This design was run with a modified .lib file in place of the original IHP SG13G2 PDK's. Gate delays, capacitances and power were changed (see the excerpt below), so these are not the results of the original IHP SG13G2. The PDK's .lef, .gds and wire RC files are unchanged.

<file path="src/rtl/uart_axi_slave.sv">
// AXI4-lite responder presenting a UART-lite register map over an RX byte FIFO
// (filled from a byte stream) and a TX byte FIFO (drained onto a byte stream).
module uart_axi_slave #(
    parameter int FIFO_DEPTH = 16
) (
    input  logic        clk,
    input  logic        rstn,
    input  logic [3:0]  uart_axi_araddr,
    input  logic        uart_axi_arvalid,
    output logic        uart_axi_arready,
    output logic [31:0] uart_axi_rdata,
    output logic [1:0]  uart_axi_rresp,
    output logic        uart_axi_rvalid,
    input  logic        uart_axi_rready,
    input  logic [3:0]  uart_axi_awaddr,
    input  logic        uart_axi_awvalid,
    output logic        uart_axi_awready,
    input  logic [31:0] uart_axi_wdata,
    input  logic [3:0]  uart_axi_wstrb,
    input  logic        uart_axi_wvalid,
    output logic        uart_axi_wready,
    output logic [1:0]  uart_axi_bresp,
    output logic        uart_axi_bvalid,
    input  logic        uart_axi_bready,
    input  logic [7:0]  rx_data,
    input  logic        rx_valid,
    output logic [7:0]  tx_data,
    output logic        tx_valid,
    input  logic        tx_ready,
    output logic        interrupt
);
    localparam int AW = $clog2(FIFO_DEPTH);
    localparam int PW = AW + 1;
    localparam logic [1:0] OKAY   = 2'b00;
    localparam logic [1:0] SLVERR = 2'b10;

    logic [PW-1:0] rx_wp_q, rx_wp_d, rx_rp_q, rx_rp_d;
    logic [PW-1:0] tx_wp_q, tx_wp_d, tx_rp_q, tx_rp_d;
    logic [7:0]    rx_mem [FIFO_DEPTH];
    logic [7:0]    tx_mem [FIFO_DEPTH];

    logic        arready_q, arready_d, rvalid_q, rvalid_d;
    logic [31:0] rdata_q, rdata_d;
    logic [1:0]  rresp_q, rresp_d;
    logic        awready_q, awready_d, wready_q, wready_d;
    logic        aw_have_q, aw_have_d, w_have_q, w_have_d;
    logic [1:0]  awsel_q, awsel_d;
    logic [7:0]  wbyte_q, wbyte_d;
    logic        wstb_q, wstb_d;
    logic        bvalid_q, bvalid_d;
    logic [1:0]  bresp_q, bresp_d;
    logic        ie_q, ie_d, ovr_q, ovr_d;
    logic        txe_lat_q, txe_lat_d, txe_prev_q, txe_prev_d;

    logic        rx_empty, rx_full, tx_empty, tx_full;
    logic        ar_hs, r_hs, aw_hs, w_hs, b_hs, wr_go;
    logic        rx_pop, rx_push, tx_pop, tx_push;
    logic        ctrl_wr, flush_rx, flush_tx, stat_rd;
    logic [1:0]  arsel;
    logic [31:0] stat;
    logic        unused_ok;

    assign rx_empty = (rx_wp_q == rx_rp_q);
    assign rx_full  = (rx_wp_q[AW] != rx_rp_q[AW]) && (rx_wp_q[AW-1:0] == rx_rp_q[AW-1:0]);
    assign tx_empty = (tx_wp_q == tx_rp_q);
    assign tx_full  = (tx_wp_q[AW] != tx_rp_q[AW]) && (tx_wp_q[AW-1:0] == tx_rp_q[AW-1:0]);

    assign ar_hs = uart_axi_arvalid && arready_q;
    assign r_hs  = rvalid_q && uart_axi_rready;
    assign aw_hs = uart_axi_awvalid && awready_q;
    assign w_hs  = uart_axi_wvalid && wready_q;
    assign b_hs  = bvalid_q && uart_axi_bready;
    // Register side effects happen once both address and data have been captured.
    assign wr_go = aw_have_q && w_have_q;

    assign arsel    = uart_axi_araddr[3:2];
    assign stat     = {26'b0, ovr_q, ie_q, tx_full, tx_empty, rx_full, !rx_empty};
    assign stat_rd  = ar_hs && (arsel == 2'd2);
    assign rx_pop   = ar_hs && (arsel == 2'd0) && !rx_empty;
    assign rx_push  = rx_valid && (!rx_full || rx_pop);
    assign tx_pop   = !tx_empty && tx_ready;
    assign tx_push  = wr_go && (awsel_q == 2'd1) && wstb_q && (!tx_full || tx_pop);
    assign ctrl_wr  = wr_go && (awsel_q == 2'd3) && wstb_q;
    assign flush_tx = ctrl_wr && wbyte_q[0];
    assign flush_rx = ctrl_wr && wbyte_q[1];

    assign unused_ok = ^{uart_axi_araddr[1:0], uart_axi_awaddr[1:0],
                         uart_axi_wdata[31:8], uart_axi_wstrb[3:1]};

    always_comb begin
        arready_d  = arready_q;
        rvalid_d   = rvalid_q;
        rdata_d    = rdata_q;
        rresp_d    = rresp_q;
        awready_d  = awready_q;
        wready_d   = wready_q;
        aw_have_d  = aw_have_q;
        w_have_d   = w_have_q;
        awsel_d    = awsel_q;
        wbyte_d    = wbyte_q;
        wstb_d     = wstb_q;
        bvalid_d   = bvalid_q;
        bresp_d    = bresp_q;
        ie_d       = ie_q;
        ovr_d      = ovr_q;
        txe_prev_d = tx_empty;
        txe_lat_d  = txe_lat_q;
        rx_wp_d    = rx_wp_q + PW'(rx_push);
        rx_rp_d    = rx_rp_q + PW'(rx_pop);
        tx_wp_d    = tx_wp_q + PW'(tx_push);
        tx_rp_d    = tx_rp_q + PW'(tx_pop);

        if (ar_hs)
            arready_d = 1'b0;
        else if (r_hs || !rvalid_q)
            arready_d = 1'b1;

        if (ar_hs) begin
            rvalid_d = 1'b1;
            case (arsel)
                2'd0: begin
                    rdata_d = rx_empty ? 32'd0 : {24'b0, rx_mem[rx_rp_q[AW-1:0]]};
                    rresp_d = OKAY;
                end
                2'd2: begin
                    rdata_d = stat;
                    rresp_d = OKAY;
                end
                default: begin
                    rdata_d = 32'd0;
                    rresp_d = SLVERR;
                end
            endcase
        end else if (r_hs) begin
            rvalid_d = 1'b0;
        end

        if (aw_hs)
            awready_d = 1'b0;
        else if (b_hs || (!aw_have_q && !bvalid_q))
            awready_d = 1'b1;
        if (w_hs)
            wready_d = 1'b0;
        else if (b_hs || (!w_have_q && !bvalid_q))
            wready_d = 1'b1;

        if (aw_hs) begin
            aw_have_d = 1'b1;
            awsel_d   = uart_axi_awaddr[3:2];
        end else if (wr_go) begin
            aw_have_d = 1'b0;
        end
        if (w_hs) begin
            w_have_d = 1'b1;
            wbyte_d  = uart_axi_wdata[7:0];
            wstb_d   = uart_axi_wstrb[0];
        end else if (wr_go) begin
            w_have_d = 1'b0;
        end

        if (wr_go) begin
            bvalid_d = 1'b1;
            bresp_d  = awsel_q[0] ? OKAY : SLVERR;
        end else if (b_hs) begin
            bvalid_d = 1'b0;
        end

        if (ctrl_wr)
            ie_d = wbyte_q[4];
        if (rx_valid && !rx_push)
            ovr_d = 1'b1;
        else if (stat_rd)
            ovr_d = 1'b0;
        if (tx_empty && !txe_prev_q)
            txe_lat_d = 1'b1;
        else if (stat_rd)
            txe_lat_d = 1'b0;

        if (flush_rx) begin
            rx_wp_d = '0;
            rx_rp_d = '0;
        end
        if (flush_tx) begin
            tx_wp_d = '0;
            tx_rp_d = '0;
        end
    end

    always_ff @(posedge clk or negedge rstn) begin
        if (!rstn) begin
            arready_q  <= 1'b0;
            rvalid_q   <= 1'b0;
            rdata_q    <= '0;
            rresp_q    <= OKAY;
            awready_q  <= 1'b0;
            wready_q   <= 1'b0;
            aw_have_q  <= 1'b0;
            w_have_q   <= 1'b0;
            awsel_q    <= '0;
            wbyte_q    <= '0;
            wstb_q     <= 1'b0;
            bvalid_q   <= 1'b0;
            bresp_q    <= OKAY;
            ie_q       <= 1'b0;
            ovr_q      <= 1'b0;
            txe_prev_q <= 1'b1;
            txe_lat_q  <= 1'b0;
            rx_wp_q    <= '0;
            rx_rp_q    <= '0;
            tx_wp_q    <= '0;
            tx_rp_q    <= '0;
        end else begin
            arready_q  <= arready_d;
            rvalid_q   <= rvalid_d;
            rdata_q    <= rdata_d;
            rresp_q    <= rresp_d;
            awready_q  <= awready_d;
            wready_q   <= wready_d;
            aw_have_q  <= aw_have_d;
            w_have_q   <= w_have_d;
            awsel_q    <= awsel_d;
            wbyte_q    <= wbyte_d;
            wstb_q     <= wstb_d;
            bvalid_q   <= bvalid_d;
            bresp_q    <= bresp_d;
            ie_q       <= ie_d;
            ovr_q      <= ovr_d;
            txe_prev_q <= txe_prev_d;
            txe_lat_q  <= txe_lat_d;
            rx_wp_q    <= rx_wp_d;
            rx_rp_q    <= rx_rp_d;
            tx_wp_q    <= tx_wp_d;
            tx_rp_q    <= tx_rp_d;
        end
    end

    // Storage needs no reset: pointers alone define what is valid.
    always_ff @(posedge clk) begin
        if (rx_push)
            rx_mem[rx_wp_q[AW-1:0]] <= rx_data;
        if (tx_push)
            tx_mem[tx_wp_q[AW-1:0]] <= wbyte_q;
    end

    assign uart_axi_arready = arready_q;
    assign uart_axi_rvalid  = rvalid_q;
    assign uart_axi_rdata   = rdata_q;
    assign uart_axi_rresp   = rresp_q;
    assign uart_axi_awready = awready_q;
    assign uart_axi_wready  = wready_q;
    assign uart_axi_bvalid  = bvalid_q;
    assign uart_axi_bresp   = bresp_q;
    assign tx_valid         = !tx_empty;
    assign tx_data          = tx_mem[tx_rp_q[AW-1:0]];
    assign interrupt        = ie_q & (!rx_empty | txe_lat_q);

endmodule

</file>
<file path="config.mk">
export PLATFORM = ihp-sg13g2
export DESIGN_NAME = uart_axi_slave
export DESIGN_NICKNAME = d
export VERILOG_FILES = /design/src/rtl/uart_axi_slave.sv
export SDC_FILE = /design/constraint.sdc
export NUM_CORES = 1
export LEC_CHECK = 0
export ABC_CLOCK_PERIOD_IN_PS = 1200
export BUFFER_PORTS_ARGS = -buffer_cell sg13g2_buf_2
export CORE_MARGIN = 20
export CORE_UTILIZATION = 45
export DETAILED_ROUTE_END_ITERATION = 8
export LIB_FILES = /design/modified/sg13g2_stdcell_typ_1p20V_25C.lib
export PLACE_DENSITY_LB_ADDON = 0.15
export SETUP_SLACK_MARGIN = 0.5
export SLEW_MARGIN = 0
export SYNTH_ARGS = -nofsm -noshare
export SYNTH_HDL_FRONTEND = slang
export SYNTH_SLANG_ARGS = --single-unit
</file>
<file path="constraint.sdc">
create_clock -name clk -period 1.2 [get_ports clk]
set_input_delay 0.06 -clock clk [delete_from_list [all_inputs] [get_ports clk]]
set_output_delay 0.06 -clock clk [all_outputs]
set_load 0.05 [all_outputs]
</file>
<file path="ihp-sg13g2_excerpts/config.mk">
# Some lines of ihp-sg13g2/config.mk
# The design's config.mk overrides what is set with ?=.
export DONT_USE_CELLS += \
sg13g2_lgcp_1 \
sg13g2_sighold \
sg13g2_slgcp_1 \
sg13g2_dfrbp_2
export CORE_MARGIN ?= 17.5
export PLACE_DENSITY ?= 0.65
export MIN_ROUTING_LAYER    ?= Metal2
export MAX_ROUTING_LAYER    ?= Metal5
</file>
<file path="ihp-sg13g2_excerpts/tech.lef">
# Some lines of ihp-sg13g2/lef/sg13g2_tech.lef
LAYER Metal2
  TYPE ROUTING ;
  DIRECTION VERTICAL ;
  PITCH 0.48 ;
  WIDTH 0.20 ;
END Metal2
LAYER Metal3
  TYPE ROUTING ;
  DIRECTION HORIZONTAL ;
  PITCH 0.42 ;
  WIDTH 0.20 ;
END Metal3
LAYER Metal4
  TYPE ROUTING ;
  DIRECTION VERTICAL ;
  PITCH 0.48 ;
  WIDTH 0.20 ;
END Metal4
LAYER Metal5
  TYPE ROUTING ;
  DIRECTION HORIZONTAL ;
  PITCH 0.42 ;
  WIDTH 0.20 ;
END Metal5
# Some lines of ihp-sg13g2/lef/sg13g2_stdcell.lef
SITE CoreSite
  CLASS CORE ;
  SIZE 0.48 BY 3.78 ;
END CoreSite
</file>
<file path="ihp-sg13g2_excerpts/setRC.tcl">
# Some lines of ihp-sg13g2/setRC.tcl
# kohm/um and pF/um, for estimates until the routed wires are extracted.
set_layer_rc -layer Metal2 -resistance 2.53519E-03 -capacitance 1.69121E-04
set_layer_rc -layer Metal3 -resistance 1.54329E-03 -capacitance 1.82832E-04
set_layer_rc -layer Metal4 -resistance 6.31424E-04 -capacitance 1.66454E-04
set_layer_rc -layer Metal5 -resistance 6.84051E-04 -capacitance 8.57431E-05
set_wire_rc -signal -resistance 2.07259E-03 -capacitance 1.73072E-04
set_wire_rc -clock -resistance 2.48603E-03 -capacitance 1.44812E-04
</file>
<file path="ihp-sg13g2_excerpts/modified/cells.lib">
/* modified .lib (not the original values) */
/* Excerpt of the modified library that the flow read. Cells: for some kinds of gate, the type with
   the most total area after synthesis of run 1. It also covers part of the worst setup path after
   synthesis of run 1. Delay tables are given for some arcs of that path, cut to the rows and
   columns near its slews and loads. Where several tables fit an arc's edges, the slowest sets its
   delay; tables that set no delay on this path are left out. Further tables are examples, with
   their first few index points only. Everything else is left out. */
/* /design/modified/sg13g2_stdcell_typ_1p20V_25C.lib (modified) */
library (sg13g2_stdcell_typ_1p20V_25C) {
  delay_model : table_lookup;
  capacitive_load_unit (1,pf);
  leakage_power_unit : "1pW";
  time_unit : "1ns";
  voltage_unit : "1V";
  nom_voltage : 1.2;
  power_lut_template (POWER_7x7ds1) {
    variable_1 : input_transition_time;
    variable_2 : total_output_net_capacitance;
  }
  lu_table_template (TIMING_DELAY_7x7ds1) {
    variable_1 : input_net_transition;
    variable_2 : total_output_net_capacitance;
  }
  power_lut_template (passive_POWER_7x1ds1) {
    variable_1 : input_transition_time;
  }
  cell (sg13g2_a22oi_1) {
    area : 10.8486;
    cell_leakage_power : 115.258;
    pin (Y) {
      direction : "output";
      function : "!((A1*A2)+(B1*B2))";
      timing () {
        related_pin : "A1";
        timing_sense : negative_unate;
        timing_type : combinational;
        cell_rise (TIMING_DELAY_7x7ds1) {
          index_1 ("0.0186, 0.0966");
          index_2 ("0.001, 0.0234, 0.039");
          values ( \
            "0.0573198, 0.196683, 0.292285", \
            "0.0869497, 0.231987, 0.327985" \
          );
        }
      }
    }
    pin (A1) {
      direction : "input";
      capacitance : 0.00353812;
    }
    pin (A2) {
      direction : "input";
      capacitance : 0.00352909;
    }
    pin (B1) {
      direction : "input";
      capacitance : 0.00346317;
    }
    pin (B2) {
      direction : "input";
      capacitance : 0.00343754;
    }
  }
  cell (sg13g2_and3_1) {
    area : 12.7008;
    pin (X) {
      direction : "output";
      function : "(A*B*C)";
      timing () {
        related_pin : "A";
        timing_sense : positive_unate;
        timing_type : combinational;
        cell_fall (TIMING_DELAY_7x7ds1) {
          index_1 ("0.0186, 0.0966, 0.174");
          index_2 ("0.001, 0.0234, 0.039");
          values ( \
            "0.0555046, 0.107971, 0.14017", \
            "0.0874426, 0.141263, 0.173558", \
            "0.107918, 0.16327, 0.195683" \
          );
        }
      }
    }
    pin (A) {
      direction : "input";
      capacitance : 0.00263715;
    }
    pin (B) {
      direction : "input";
      capacitance : 0.00261499;
    }
    pin (C) {
      direction : "input";
      capacitance : 0.00262338;
    }
  }
  cell (sg13g2_and4_1) {
    area : 14.5152;
    cell_leakage_power : 212.673;
    pin (X) {
      direction : "output";
      function : "(A*B*C*D)";
    }
    pin (A) {
      direction : "input";
      capacitance : 0.00246456;
    }
    pin (B) {
      direction : "input";
      capacitance : 0.00259562;
    }
    pin (C) {
      direction : "input";
      capacitance : 0.00259084;
    }
    pin (D) {
      direction : "input";
      capacitance : 0.00259912;
    }
  }
  cell (sg13g2_buf_1) {
    area : 7.2576;
    cell_leakage_power : 107.007;
    pin (X) {
      direction : "output";
      function : "A";
      timing () {
        related_pin : "A";
        timing_sense : positive_unate;
        timing_type : combinational;
        cell_rise (TIMING_DELAY_7x7ds1) {
          index_1 ("0.0966, 0.174, 0.3294");
          index_2 ("0.039, 0.0648");
          values ( \
            "0.173588, 0.238221", \
            "0.192909, 0.257651", \
            "0.221567, 0.286017" \
          );
        }
      }
      internal_power () {
        related_pin : "A";
        rise_power (POWER_7x7ds1) {
          index_1 ("0.0186, 0.0966");
          index_2 ("0.001, 0.0234, 0.039");
          values ( \
            "0.00474297, 0.00508327, 0.00507453", \
            "0.00451773, 0.00479666, 0.00486041" \
          );
        }
      }
    }
    pin (A) {
      direction : "input";
      capacitance : 0.00226339;
    }
  }
  cell (sg13g2_dfrbpq_1) {
    area : 48.9888;
    cell_leakage_power : 786.195;
    pin (Q) {
      direction : "output";
      function : "IQ";
      timing () {
        related_pin : "CLK";
        timing_sense : non_unate;
        timing_type : rising_edge;
        cell_rise (TIMING_DELAY_7x7ds1) {
          index_1 ("0.0186, 0.0966, 0.174");
          index_2 ("0.039, 0.0648");
          values ( \
            "0.251628, 0.319905", \
            "0.287977, 0.355914", \
            "0.312237, 0.380163" \
          );
        }
      }
    }
    pin (CLK) {
      direction : "input";
      capacitance : 0.00301895;
      internal_power () {
        rise_power (passive_POWER_7x1ds1) {
          index_1 ("0.0186, 0.0966");
          values ( \
            "0.0079537, 0.00767556" \
          );
        }
      }
    }
    pin (D) {
      direction : "input";
      capacitance : 0.00154739;
    }
    pin (RESET_B) {
      direction : "input";
      capacitance : 0.00554446;
    }
    ff (IQ,IQN) {
      clear : "RESET_B'";
      clocked_on : "CLK";
      next_state : "D";
    }
  }
  cell (sg13g2_inv_1) {
    area : 5.4432;
    cell_leakage_power : 51.0326;
    pin (Y) {
      direction : "output";
      function : "!(A)";
      timing () {
        related_pin : "A";
        timing_sense : negative_unate;
        timing_type : combinational;
        cell_rise (TIMING_DELAY_7x7ds1) {
          index_1 ("0.0186, 0.0966");
          index_2 ("0.001, 0.0234");
          values ( \
            "0.01748, 0.0721624", \
            "0.0338584, 0.108272" \
          );
        }
      }
    }
    pin (A) {
      direction : "input";
      capacitance : 0.00341227;
    }
  }
  cell (sg13g2_mux2_1) {
    area : 18.144;
    cell_leakage_power : 248.802;
    pin (X) {
      direction : "output";
      function : "(!S*A0)+(S*A1)";
      timing () {
        related_pin : "S";
        timing_sense : negative_unate;
        timing_type : combinational;
        when : "(A0 * !A1)";
        cell_fall (TIMING_DELAY_7x7ds1) {
          index_1 ("0.174, 0.3294");
          index_2 ("0.001, 0.0234");
          values ( \
            "0.135286, 0.181407", \
            "0.156647, 0.202834" \
          );
        }
      }
      internal_power () {
        related_pin : "S";
        rise_power (POWER_7x7ds1) {
          index_1 ("0.0186, 0.0966");
          index_2 ("0.001, 0.0234");
          values ( \
            "0.011346, 0.0118217", \
            "0.0112318, 0.0116834" \
          );
        }
      }
    }
    pin (A0) {
      direction : "input";
      capacitance : 0.00330885;
    }
    pin (A1) {
      direction : "input";
      capacitance : 0.00343269;
    }
    pin (S) {
      direction : "input";
      capacitance : 0.00600987;
    }
  }
  cell (sg13g2_nand2_1) {
    area : 7.2576;
    pin (Y) {
      direction : "output";
      function : "!(A*B)";
      timing () {
        related_pin : "B";
        timing_sense : negative_unate;
        timing_type : combinational;
        cell_fall (TIMING_DELAY_7x7ds1) {
          index_1 ("0.174, 0.3294, 0.6408");
          index_2 ("0.001, 0.0234");
          values ( \
            "0.0858066, 0.227776", \
            "0.107106, 0.2872", \
            "0.135401, 0.379662" \
          );
        }
      }
    }
    pin (A) {
      direction : "input";
      capacitance : 0.0031168;
    }
    pin (B) {
      direction : "input";
      capacitance : 0.00321637;
    }
  }
  cell (sg13g2_nand4_1) {
    area : 10.8864;
    cell_leakage_power : 96.1504;
    pin (Y) {
      direction : "output";
      function : "!(A*B*C*D)";
    }
    pin (A) {
      direction : "input";
      capacitance : 0.00310071;
    }
    pin (B) {
      direction : "input";
      capacitance : 0.00325117;
    }
    pin (C) {
      direction : "input";
      capacitance : 0.0032714;
    }
    pin (D) {
      direction : "input";
      capacitance : 0.00323929;
    }
  }
  cell (sg13g2_nor2_1) {
    area : 7.2576;
    cell_leakage_power : 87.8989;
    pin (Y) {
      direction : "output";
      function : "!(A+B)";
    }
    pin (A) {
      direction : "input";
      capacitance : 0.00328393;
    }
    pin (B) {
      direction : "input";
      capacitance : 0.00315258;
    }
  }
  cell (sg13g2_nor4_1) {
    area : 10.8864;
    pin (Y) {
      direction : "output";
      function : "!(A+B+C+D)";
      timing () {
        related_pin : "B";
        timing_sense : negative_unate;
        timing_type : combinational;
        cell_rise (TIMING_DELAY_7x7ds1) {
          index_1 ("0.0186, 0.0966");
          index_2 ("0.001, 0.0234");
          values ( \
            "0.119851, 0.408041", \
            "0.146918, 0.436436" \
          );
        }
      }
    }
    pin (A) {
      direction : "input";
      capacitance : 0.00322569;
    }
    pin (B) {
      direction : "input";
      capacitance : 0.00324324;
    }
    pin (C) {
      direction : "input";
      capacitance : 0.00321012;
    }
    pin (D) {
      direction : "input";
      capacitance : 0.0030592;
    }
  }
  cell (sg13g2_o21ai_1) {
    area : 9.072;
    cell_leakage_power : 116.509;
    pin (Y) {
      direction : "output";
      function : "!((A1+A2)*B1)";
      timing () {
        related_pin : "A1";
        timing_sense : negative_unate;
        timing_type : combinational;
        cell_rise (TIMING_DELAY_7x7ds1) {
          index_1 ("0.0186, 0.0966");
          index_2 ("0.001, 0.0234, 0.039");
          values ( \
            "0.0855571, 0.286243, 0.42366", \
            "0.122046, 0.327721, 0.4655" \
          );
        }
      }
    }
    pin (A1) {
      direction : "input";
      capacitance : 0.00367499;
    }
    pin (A2) {
      direction : "input";
      capacitance : 0.00364125;
    }
    pin (B1) {
      direction : "input";
      capacitance : 0.0034985;
    }
  }
  cell (sg13g2_or3_1) {
    area : 12.7008;
    cell_leakage_power : 175.569;
    pin (X) {
      direction : "output";
      function : "(A+B+C)";
      timing () {
        related_pin : "C";
        timing_sense : positive_unate;
        timing_type : combinational;
        cell_fall (TIMING_DELAY_7x7ds1) {
          index_1 ("0.0186, 0.0966, 0.174, 0.3294");
          index_2 ("0.001, 0.0234, 0.039");
          values ( \
            "0.0799744, 0.133026, 0.160295", \
            "0.100327, 0.15384, 0.180895", \
            "0.116699, 0.171141, 0.19853", \
            "0.141564, 0.197564, 0.225003" \
          );
        }
      }
    }
    pin (A) {
      direction : "input";
      capacitance : 0.00254235;
    }
    pin (B) {
      direction : "input";
      capacitance : 0.00247708;
    }
    pin (C) {
      direction : "input";
      capacitance : 0.00235502;
    }
  }
  cell (sg13g2_tiehi) {
    area : 7.2576;
    cell_leakage_power : 40.6463;
    pin (L_HI) {
      direction : "output";
      function : "1";
    }
  }
  cell (sg13g2_xnor2_1) {
    area : 14.5152;
    cell_leakage_power : 292.15;
    pin (Y) {
      direction : "output";
      function : "!(A^B)";
      timing () {
        related_pin : "A";
        timing_sense : non_unate;
        timing_type : combinational;
        cell_rise (TIMING_DELAY_7x7ds1) {
          index_1 ("0.0186, 0.0966");
          index_2 ("0.001, 0.0234");
          values ( \
            "0.0375333, 0.128626", \
            "0.0565371, 0.150822" \
          );
        }
      }
    }
    pin (A) {
      direction : "input";
      capacitance : 0.00500339;
    }
    pin (B) {
      direction : "input";
      capacitance : 0.0045286;
    }
  }
}
</file>
The following results are with the modified .lib, not the original.
; Word level (Yosys, flattened, before mapping)
; Memories as Yosys holds them, arrays and structs flattened.
; Cells that the tools add are included.
; W data, S select, Z words.
[totals]
reg_bits = 78
latchBits = 0
mem_bits_rw = 256
rom_bits = 0
inputBits = 61
output_inout_bits = 51
word_cells = 116
mem_count = 2
[mem_list]
columns = memory, depth, width, read_ports, rd_ports_with_merged_regs, wr, line
row1 = rx_mem, 16, 8, 1, 0, 1, 39  ; logic [7:0] rx_mem [FIFO_DEPTH];
row2 = tx_mem, 16, 8, 1, 0, 1, 40  ; logic [7:0] tx_mem [FIFO_DEPTH];
[classes]
addsub = 4
multipliers = 0
div_mod_pow = 0
magnitude_cmp = 0
n_eq_ne = 9
shift = 0
mux = 28
n_bitwise = 2
n_reduce_logical = 50
[op_table]
columns = cell, count
row1 = $logic_and A1 B1 Y1, 24
row2 = $add A5 B1 Y5, 4
row3 = $mux W1, 20
row4 = $mux W5, 4
row5 = $reduce_bool A2 Y1, 9
row6 = $pmux W8 S2, 1
row7 = $eq A5 B5 Y1, 2
row8 = $logic_not A1 Y1, 10
row9 = $eq A4 B4 Y1, 2
row10 = $mux W8, 1
row11 = $logic_or A1 B1 Y1, 5
row12 = $eq A2 B2 Y1 const B, 2
row13 = $mux W2, 2
row14 = $eq A2 B1 Y1 const B, 1
row15 = $logic_not A2 Y1, 1
row16 = $ne A1 B1 Y1, 2
row17 = $reduce_or A2 Y1, 1
row18 = $and A1 B1 Y1, 1
row19 = $or A1 B1 Y1, 1

; Longest topological paths before layout
; Gate-level depths: netlist of run 1.
[logic_depth]
depth_word = 8
ltp_mapped = 9
ltp_nobuf = 6

; Worst setup path before layout of run 1
; OpenSTA, ideal clock, no wires.
[synth_timing]
kind = flip-flop to flip-flop
startpoint = register arready_q, in the netlist uart_axi_arready
endpoint = memory rx_mem[13][7]
t_arrival_ns = 1.247
slack_ns = -0.159
stages_incl_launch_ff = 8
cell_sequence = dfrbpq_1 > nand2_1 > or3_1 > and3_1 > buf_2 > nor4_1 > buf_1 > mux2_1
[synth_between]
elab_chain_len = 7
[synth_lines]
columns = item, line
row1 = start: declaration, 42  ; logic arready_q, arready_d, rvalid_q, rvalid_d;
row2 = start signal: assignment, 213  ; arready_q <= arready_d;
row3 = $logic_and A1 B1 Y1, 68  ; assign ar_hs = uart_axi_arvalid && arready_q;
row4 = $logic_and A1 B1 Y1 (2 in series), 79  ; assign rx_pop = ar_hs && (arsel == 2'd0) && !rx_empty;
row5 = $logic_or A1 B1 Y1, 80  ; assign rx_push = rx_valid && (!rx_full || rx_pop);
row6 = $logic_and A1 B1 Y1, 80
row7 = $mux W1, 239  ; if (rx_push)
row8 = $mux W1 (not written as such), 240  ; rx_mem[rx_wp_q[AW-1:0]] <= rx_data;
row9 = end: declaration, 39
; Every way passes these cells.

; Final worst setup path of run 1
[layout_timing]
startpoint = register tx_wp_q[0]
endpoint = register tx_rp_q[1]
[layout_between]
elab_chain_len = 5
[layout_lines]
columns = item, line
row1 = start: declaration, 38  ; logic [PW-1:0] tx_wp_q, tx_wp_d, tx_rp_q, tx_rp_d;
row2 = start signal: assignment, 232  ; tx_wp_q <= tx_wp_d;
row3 = $eq A5 B5 Y1, 65  ; assign tx_empty = (tx_wp_q == tx_rp_q);
row4 = $logic_not A1 Y1, 81  ; assign tx_pop = !tx_empty && tx_ready;
row5 = $logic_and A1 B1 Y1, 81
row6 = $add A5 B1 Y5, 111  ; tx_rp_d = tx_rp_q + PW'(tx_pop);
row7 = $mux W5, 183  ; if (flush_tx) begin
row8 = named net tx_rp_d[1], 38
row9 = end signal: assignment, 233  ; tx_rp_q <= tx_rp_d;
row10 = end: declaration, 38
; The timed path passes the listed nets, and every way through them passes these cells.
; A chain may end at the register's enable or synchronous reset.

; Cells and area after synthesis of run 1, for the excerpt's cell types
[synth_cells_by_type]
columns = cell, count, area_um2
row1 = dfrbpq_1, 308, 15088.6
row2 = mux2_1, 274, 4971.5
row3 = buf_1, 98, 711.2
row4 = o21ai_1, 27, 244.9
row5 = xnor2_1, 14, 203.2
row6 = nor2_1, 25, 181.4
row7 = a22oi_1, 16, 173.6
row8 = and4_1, 9, 130.6
row9 = nand4_1, 12, 130.6
row10 = nand2_1, 16, 116.1
row11 = inv_1, 21, 114.3
row12 = nor4_1, 10, 108.9
row13 = or3_1, 7, 88.9
row14 = and3_1, 2, 25.4
row15 = tiehi, 1, 7.3
row16 = other types (19), 202, 4356.4
row17 = total, 1042, 26652.9

; Slew, load and delay along the worst setup path after synthesis of run 1
; OpenSTA, ideal clock, no wires.
[synth_path_start]
kind = flip-flop to flip-flop
launch_clock_arrival_ns = 0.0000
[synth_path_arcs]
columns = cell, arc, edges, input_slew_ns, fanout, output_load_pF, cell_delay_ns, t_out_ns
row1 = dfrbpq_1, CLK->Q, rise->rise, 0.0000, 3, 0.0571, 0.2910, 0.2910
row2 = nand2_1, B->Y, rise->fall, 0.2263, 6, 0.0173, 0.2055, 0.4965
row3 = or3_1, C->X, fall->fall, 0.1516, 2, 0.0057, 0.1234, 0.6198
row4 = and3_1, A->X, fall->fall, 0.0315, 1, 0.0026, 0.0645, 0.6843
row5 = buf_2, A->X, fall->fall, 0.0208, 6, 0.0189, 0.0775, 0.7619
row6 = nor4_1, B->Y, fall->rise, 0.0375, 1, 0.0023, 0.1431, 0.9049
row7 = buf_1, A->X, rise->rise, 0.1216, 8, 0.0485, 0.2037, 1.1086
row8 = mux2_1, S->X, rise->fall, 0.1848, 1, 0.0016, 0.1379, 1.2465
[synth_path_end]
t_arrival_ns = 1.2465
required_time_ns = 1.0871
slack_ns = -0.1595

The following results are with the modified .lib, not the original.
==> summary.txt, run 1 <==
PortBufs: 54
status: finished, violations left
Avg WL per Cell: 31.1 um
Detail Route Antenna Nets: 0
n_diodes: 0
Max-cap violations: 0
final instance area: 0.0351 sq mm
Rel. slew slack: 88.6%
failing checks: setup timing
CP max stage cell: dfrbpq_1
YS warnings: 1
largest area contributor in the netlist: dfrbpq_1
drt pass-1 iters: 4
TritonCTS Buffers: 48
clock share of power: 21.1%
clk_skew: 0.00451 ns
crit-path max FO: 3
Min-Delay Path Class: in -> reg
tapcell count: 0
PD cells: 1020 mW/mm^2
routed wire length: 50.1 mm
reg-to-reg slack, setup: -0.13 ns
synthesized area per cell: 25.6 sq um
crit-path most repeated cell: buf_2
Cell Chain, Critical Path: buf_2, xnor2_1, nand4_1, buf_1, buf_2, buf_1, buf_2, o21ai_1, buf_2, o21ai_1, a21oi_1
Area growth syn-to-layout: 31.7%
worst skew pair latency: 0.27 ns
Sink Count: 308
Metal2 WL: 29.1 mm
Cell variety after synth: 34
sequential share of power: 41.0%
Root Buffer: buf_8
Hold Fails Final Rpt: 0
combinational share of power: 38.0%
DIE AREA: 0.0803 sq mm
Core Region: 0.0578 sq mm
Leak: 1430 nW
Rows: 63
Yosys reg bits: 308
ranking of synthesized cells by area: dfrbpq_1 57%, mux2_1 19%, mux4_1 10%
Power Internal: 26.1 mW
vias per cell: 5.76
total of fill cells in the finished design: 2738
Final #Nets: 1671
largest net degree at the start of global routing: 9
clock-pin slew on the worst setup and hold paths: 0.02 ns
setup TNS after final layout: -8.93 ns
number of global-route vias before repair: 10.1k
CTS H-tree lvls: 3
final setup margin: -0.126 ns
Yosys top cell area share: 56.6%
wire length on Metal3: 20.2 mm
final core occ: 60.7%
Tot GR Track Use: 8.07%
fmax: 754 MHz
final period demand of the worst path: 1.33 ns
Worst Path Required: 1.34 ns
ys flop type: dfrbpq_1
max-fanout violation count: 0
DRC Markers: 0
Crit Path Class: reg -> reg
Worst Tran Pin Value: 0.287 ns
initial core utilization: 46.1%
GPL Wtd Cong: 0.472
via count: 9270
share of cells above drive strength 1: 21.6%
Final Slew Violations: 0
Initial DRC Count: 415
Setup-failing EPs final: 206
CTS tree: done
die width: 283 um
Worst setup SP type: flip-flop
initial antenna violation count: 0
routed wl Metal4: 727 um
CP Capture Type: flip-flop
P_sw: 9.75 mW
Clock Path Buffers: 3
DP HPWL: 35.7 mm
delay of the slowest critical-path stage: 0.17 ns
die extent in y: 283 um
first-pass GRT wire length: 74.8 mm
Syn Std Cell Area: 0.0267 sq mm
Final period util: 110%
grt total ovfl: 0
Syn Inst Count: 1042
sw frac: 27.2%
Peak VDD IR: 25.1 mV
Worst Path Arrival: 1.47 ns
I/O Pins: 112
unrepaired setup endpoints after global routing: true
Area after DPL: 0.0300 sq mm
Seq/Total Area, Yosys: 56.6%
highest routed layer: Metal4
[power by group through the flow]
stage               combinational [mW]  clock, mW  sequential [mW]
detailed placement                11.4          0             14.7
CTS                               13.1       7.63             14.7
finish                            13.6       7.55             14.7
global placement                  11.4          0             14.7
floorplan                         9.24          0             14.5
global route                      14.4       7.99             15.0
[path summary, 6_finish.rpt]
path | start | to | depth (start not counted)
max | tx_wp_q[0]$_DFF_PN0_ | tx_rp_q[1]$_DFF_PN0_ | 11
min | uart_axi_araddr[2] | uart_axi_rresp[1]$_DFFE_PN0P_ | 2
max reg2reg | tx_wp_q[0]$_DFF_PN0_ | tx_rp_q[1]$_DFF_PN0_ | 11
min reg2reg | tx_mem[13][1]$_DFFE_PP_ | tx_mem[13][1]$_DFFE_PP_ | 1
max in group asynchronous | rstn | wbyte_q[2]$_DFFE_PN0P_ | 3
min in group asynchronous | rstn | uart_axi_rdata[4]$_DFFE_PN0P_ | 2
[what timing repair did]
item	in CTS	in global routing
hold buffers	23	0
hold endpoints to repair	44	0
pin swaps	43	36
setup buffers	65	27
gates resized for setup	208	74
setup endpoints to repair	318	314
gates cloned	0	0
[per-stage QoR]
step                      setup WS [ns]  hold slack (ns)  power, mW  instances
after floorplan                 -0.0287            0.134       23.7       1322
after global placement          -0.0521            0.209       26.1       1445
after detailed placement        -0.0706            0.216       26.2       1445
after CTS                       -0.0732          0.00301       35.5       1583
after global routing             -0.224          0.00542       37.3       1610
final                            -0.126           0.0270       35.8       1610
[routing by layer]
metal | up-vias | track usage [%]
Metal5 | - | 0
Metal4 | 0 | 0.134
Metal1 | 4936 | -
Metal3 | 112 | 12.0
Metal2 | 4222 | 21.1
[cell usage in the layout, fill, tap and decap left out, drive strengths merged, types with 14 or more instances in the layout]
cell / count
nand2: 16
mux4: 72
dfrbpq: 308
tiehi: 256
dlygate4sd3: 23
o21ai: 27
nor2: 25
inv: 22
mux2: 274
tielo: 26
a21oi: 19
buf: 404
xnor2: 14
a22oi: 16
[sequential cells by signal (all words and copies together), names as in the netlist, 2 cells and up]
register / flops
awsel_q: 2
rx_mem: 128
rx_rp_q: 5
rx_wp_q: 5
tx_mem: 128
tx_rp_q: 5
tx_wp_q: 5
uart_axi_rdata: 8
wbyte_q: 8
[area by class of cell]
cell class | instances | area (sq um) | area share, %
multi-input cells | 571 | 10300 | 29.4
clock inverters | 1 | 10.9 | 0.0310
repair buffers | 378 | 5440 | 15.5
tie cells | 282 | 2050 | 5.83
flip-flops and latches | 308 | 15100 | 43.1
inverters | 21 | 123 | 0.352
clock buffers | 49 | 2030 | 5.77
[cell usage after synthesis (7+ instances only)]
cell / n
nor3_1: 9
a22oi_1: 16
and4_1: 9
a21oi_1: 19
nor2b_1: 12
inv_1: 21
mux4_1: 72
nor2_1: 25
mux2_1: 274
buf_2: 17
or3_1: 7
buf_4: 9
xnor2_1: 14
and2_1: 9
nand2_1: 16
nand4_1: 12
buf_8: 15
buf_1: 98
nand2b_1: 9
o21ai_1: 27
nor4_1: 10
dfrbpq_1: 308
[critical path: cells and delay by family, from the launching register on]
kind,cells,cell delay [ns]
xor gates and xnor gates,1,0.07
and+or+nand+nor,1,0.15
AOI/OAI and AO/OA,3,0.32
DFF,1,0.17
buffers and inverters,6,0.48
[cell families after synthesis]
logic type,Yosys count,synth area share [%]
buffers and inverters,161,5.66
multiplexers,346,28.9
AO/OA/AOI/OAI,70,2.61
XOR/XNOR,16,0.871
flip-flops,308,56.6
AND/OR/NAND/NOR,139,5.24
other,2,0.0545
No activity file was read; power rests on OpenSTA's default activity.
==> inputs of run 2 (changes only) <==
--- a/config.mk
+++ b/config.mk
@@ -10,6 +10,7 @@
 export CORE_MARGIN = 20
 export CORE_UTILIZATION = 45
 export DETAILED_ROUTE_END_ITERATION = 8
+export GPL_TIMING_DRIVEN = 0
 export LIB_FILES = /design/modified/sg13g2_stdcell_typ_1p20V_25C.lib
 export PLACE_DENSITY_LB_ADDON = 0.15
 export SETUP_SLACK_MARGIN = 0.5
The following results are with the modified .lib, not the original.
==> summary.txt, run 2 (synthesis gave the netlist of run 1 again) <==
Avg WL per Cell: 34.3 um (was 31.1 um)
Worst Tran Pin Value: 0.300 ns (was 0.287 ns)
Final period util: 114% (was 110%)
CP max stage cell: dfrbpq_2 (was dfrbpq_1)
most frequent cells in the layout: 294 x dfrbpq_1, 274 x mux2_1, 256 x tiehi, 137 x buf_1, 107 x buf_8 (was 289 x dfrbpq_1, 274 x mux2_1, 256 x tiehi, 140 x buf_1, 113 x buf_8)
Worst Path Required: 1.34 ns (about the same)
Final #Nets: 1680 (was 1671)
Hold Fails Final Rpt: 0 (unchanged)
final instance area: 0.0359 sq mm (was 0.0351 sq mm)
Core Region: 0.0578 sq mm (unchanged)
Worst setup SP type: flip-flop (unchanged)
Max-cap violations: 0 (unchanged)
TritonCTS Buffers: 48 (unchanged)
initial antenna violation count: 0 (unchanged)
status: finished, violations left (unchanged)
Non-Filler Instances: 1619 (was 1610)
DRC Markers: 0 (unchanged)
PD cells: 1030 mW/mm^2 (was 1020 mW/mm^2)
Leak: 1420 nW (was 1430 nW)
Cells after DPL: 1430 (was 1445)
PortBufs: 43 (was 54)
Root Buffer: buf_8 (unchanged)
Peak VDD IR: 11.4 mV (was 25.1 mV)
routed wire length: 55.5 mm (was 50.1 mm)
CP Capture Type: flip-flop (unchanged)
tapcell count: 0 (unchanged)
number of global-route vias before repair: 10.2k (was 10.1k)
Tot GR Track Use: 8.91% (was 8.07%)
Hold Slack: 0.0287 ns (was 0.0270 ns)
die extent in y: 283 um (unchanged)
via count: 9666 (was 9270)
crit-path max FO: 6 (was 3)
drt pass-1 iters: 4 (unchanged)
failing checks: setup timing (unchanged)
Rows: 63 (unchanged)
max-fanout violation count: 0 (unchanged)
grt total ovfl: 0 (unchanged)
clock-pin slew on the worst setup and hold paths: 0.02 ns (about the same)
unrepaired setup endpoints after global routing: true (unchanged)
DIE AREA: 0.0803 sq mm (unchanged)
Initial DRC Count: 451 (was 415)
CTS H-tree lvls: 3 (unchanged)
Sequential Area: 0.0151 sq mm (about the same)
Detail Route Antenna Nets: 0 (unchanged)
Clock Path Buffers: 3 (unchanged)
die width: 283 um (unchanged)
multi-input combinational cell area: 0.0103 sq mm (about the same)
worst skew pair latency: 0.27 ns (about the same)
DP HPWL: 38.5 mm (was 35.7 mm)
GPL Wtd Cong: 0.470 (was 0.472)
n_diodes: 0 (unchanged)
most common cell after layout, fill and taps aside: dfrbpq_1 (unchanged)
final setup margin: -0.164 ns (was -0.126 ns)
initial core utilization: 46.1% (unchanged)
Setup-failing EPs final: 291 (was 206)
Worst Path Arrival: 1.50 ns (was 1.47 ns)
Cell Chain, Critical Path: buf_8, buf_16, xnor2_1, nand4_1, buf_2, buf_1, o21ai_1, buf_2, buf_8, buf_16, nand3_1, o21ai_1 (was buf_2, xnor2_1, nand4_1, buf_1, buf_2, buf_1, buf_2, o21ai_1, buf_2, o21ai_1, a21oi_1)
buffer and inverter count on the worst path: 7 (was 6)
I/O Pins: 112 (unchanged)
Crit Path Class: reg -> reg (unchanged)
Rel. slew slack: 88.0% (was 88.6%)
total of fill cells in the finished design: 2657 (was 2738)
Final Slew Violations: 0 (unchanged)
largest net degree at the start of global routing: 9 (unchanged)
delay-heaviest family, CP: buffers and inverters (unchanged)
delay of the slowest critical-path stage: 0.17 ns (about the same)
share of cells above drive strength 1: 20.9% (was 21.6%)
vias per cell: 5.97 (was 5.76)
Area after DPL: 0.0301 sq mm (was 0.0300 sq mm)
setup TNS after final layout: -28.71 ns (was -8.93 ns)
Sink Count: 308 (unchanged)
Min-Delay Path Class: in -> reg (unchanged)
post-place setup slack: -1.01 ns (was -0.0706 ns)
Area growth syn-to-layout: 34.7% (was 31.7%)
first-pass GRT wire length: 80.9 mm (was 74.8 mm)
clk_skew: 0.00908 ns (was 0.00451 ns)
final period demand of the worst path: 1.36 ns (was 1.33 ns)
CTS tree: done (unchanged)
fmax: 733 MHz (was 754 MHz)
[run 2: cell types whose count changed in the layout (fill, tap and decap cells not counted), sizes merged]
cell / before / now
buf: 404 / 411
dlygate4sd3: 23 / 25
[run 2: timing repair]
action	4_1_cts	5_1_grt
gates cloned	0	0
resized for setup	229	104
endpoints found under the hold margin	20	5
pin swaps	41	34
setup buffers	76	38
hold buffers	19	6
setup endpoints to repair	343	331
[run 2: area by class of cell]
cell class / instances / share of cell area [%]
sequential: 308 / 42.1
multi-input combinational: 571 / 28.7
timing repair buffer: 247 / 11.5
buffer: 140 / 6.03
tie: 282 / 5.70
clock buffer: 49 / 5.65
inverter: 21 / 0.329
clock inverter: 1 / 0.0303
[run 2: routing by layer]
layer	track usage, %	vias to the layer above	wire length [um]
Metal5	0	-	48
Metal4	0.112	2	1530
Metal3	13.1	148	22300
Metal2	23.5	4536	31600
Metal1	-	4980	-
[run 2: report_power, final]
group,internal (mW),switching (mW)
sequential,13.3,1.24
combinational,8.91,5.76
clock,4.48,3.09
[run 2: final timing paths]
check	end	depth (start not counted)	slack (ns)	startpoint
worst max-delay path	ovr_q$_DFFE_PN0P_	12	-0.16	rx_rp_q[2]$_DFF_PN0_
worst min-delay path	rx_mem[13][4]$_DFFE_PP_	2	0.03	rx_data[4]
worst max register to register	ovr_q$_DFFE_PN0P_	12	-0.16	rx_rp_q[2]$_DFF_PN0_
worst min register to register	tx_mem[2][0]$_DFFE_PP_	1	0.27	tx_mem[2][0]$_DFFE_PP_
max in group asynchronous	w_have_q$_DFFE_PN0P_	5	0.51	rstn
min in group asynchronous	tx_wp_q[2]$_DFF_PN0_	2	0.16	rstn
[run 2: stage by stage]
stage               utilization (%)  total power [mW]
detailed placement             52.0              26.4
CTS                            60.0              35.9
global route                   62.1              38.3
finish                         62.1              36.8
global placement               51.2              26.0
floorplan                         -              23.7
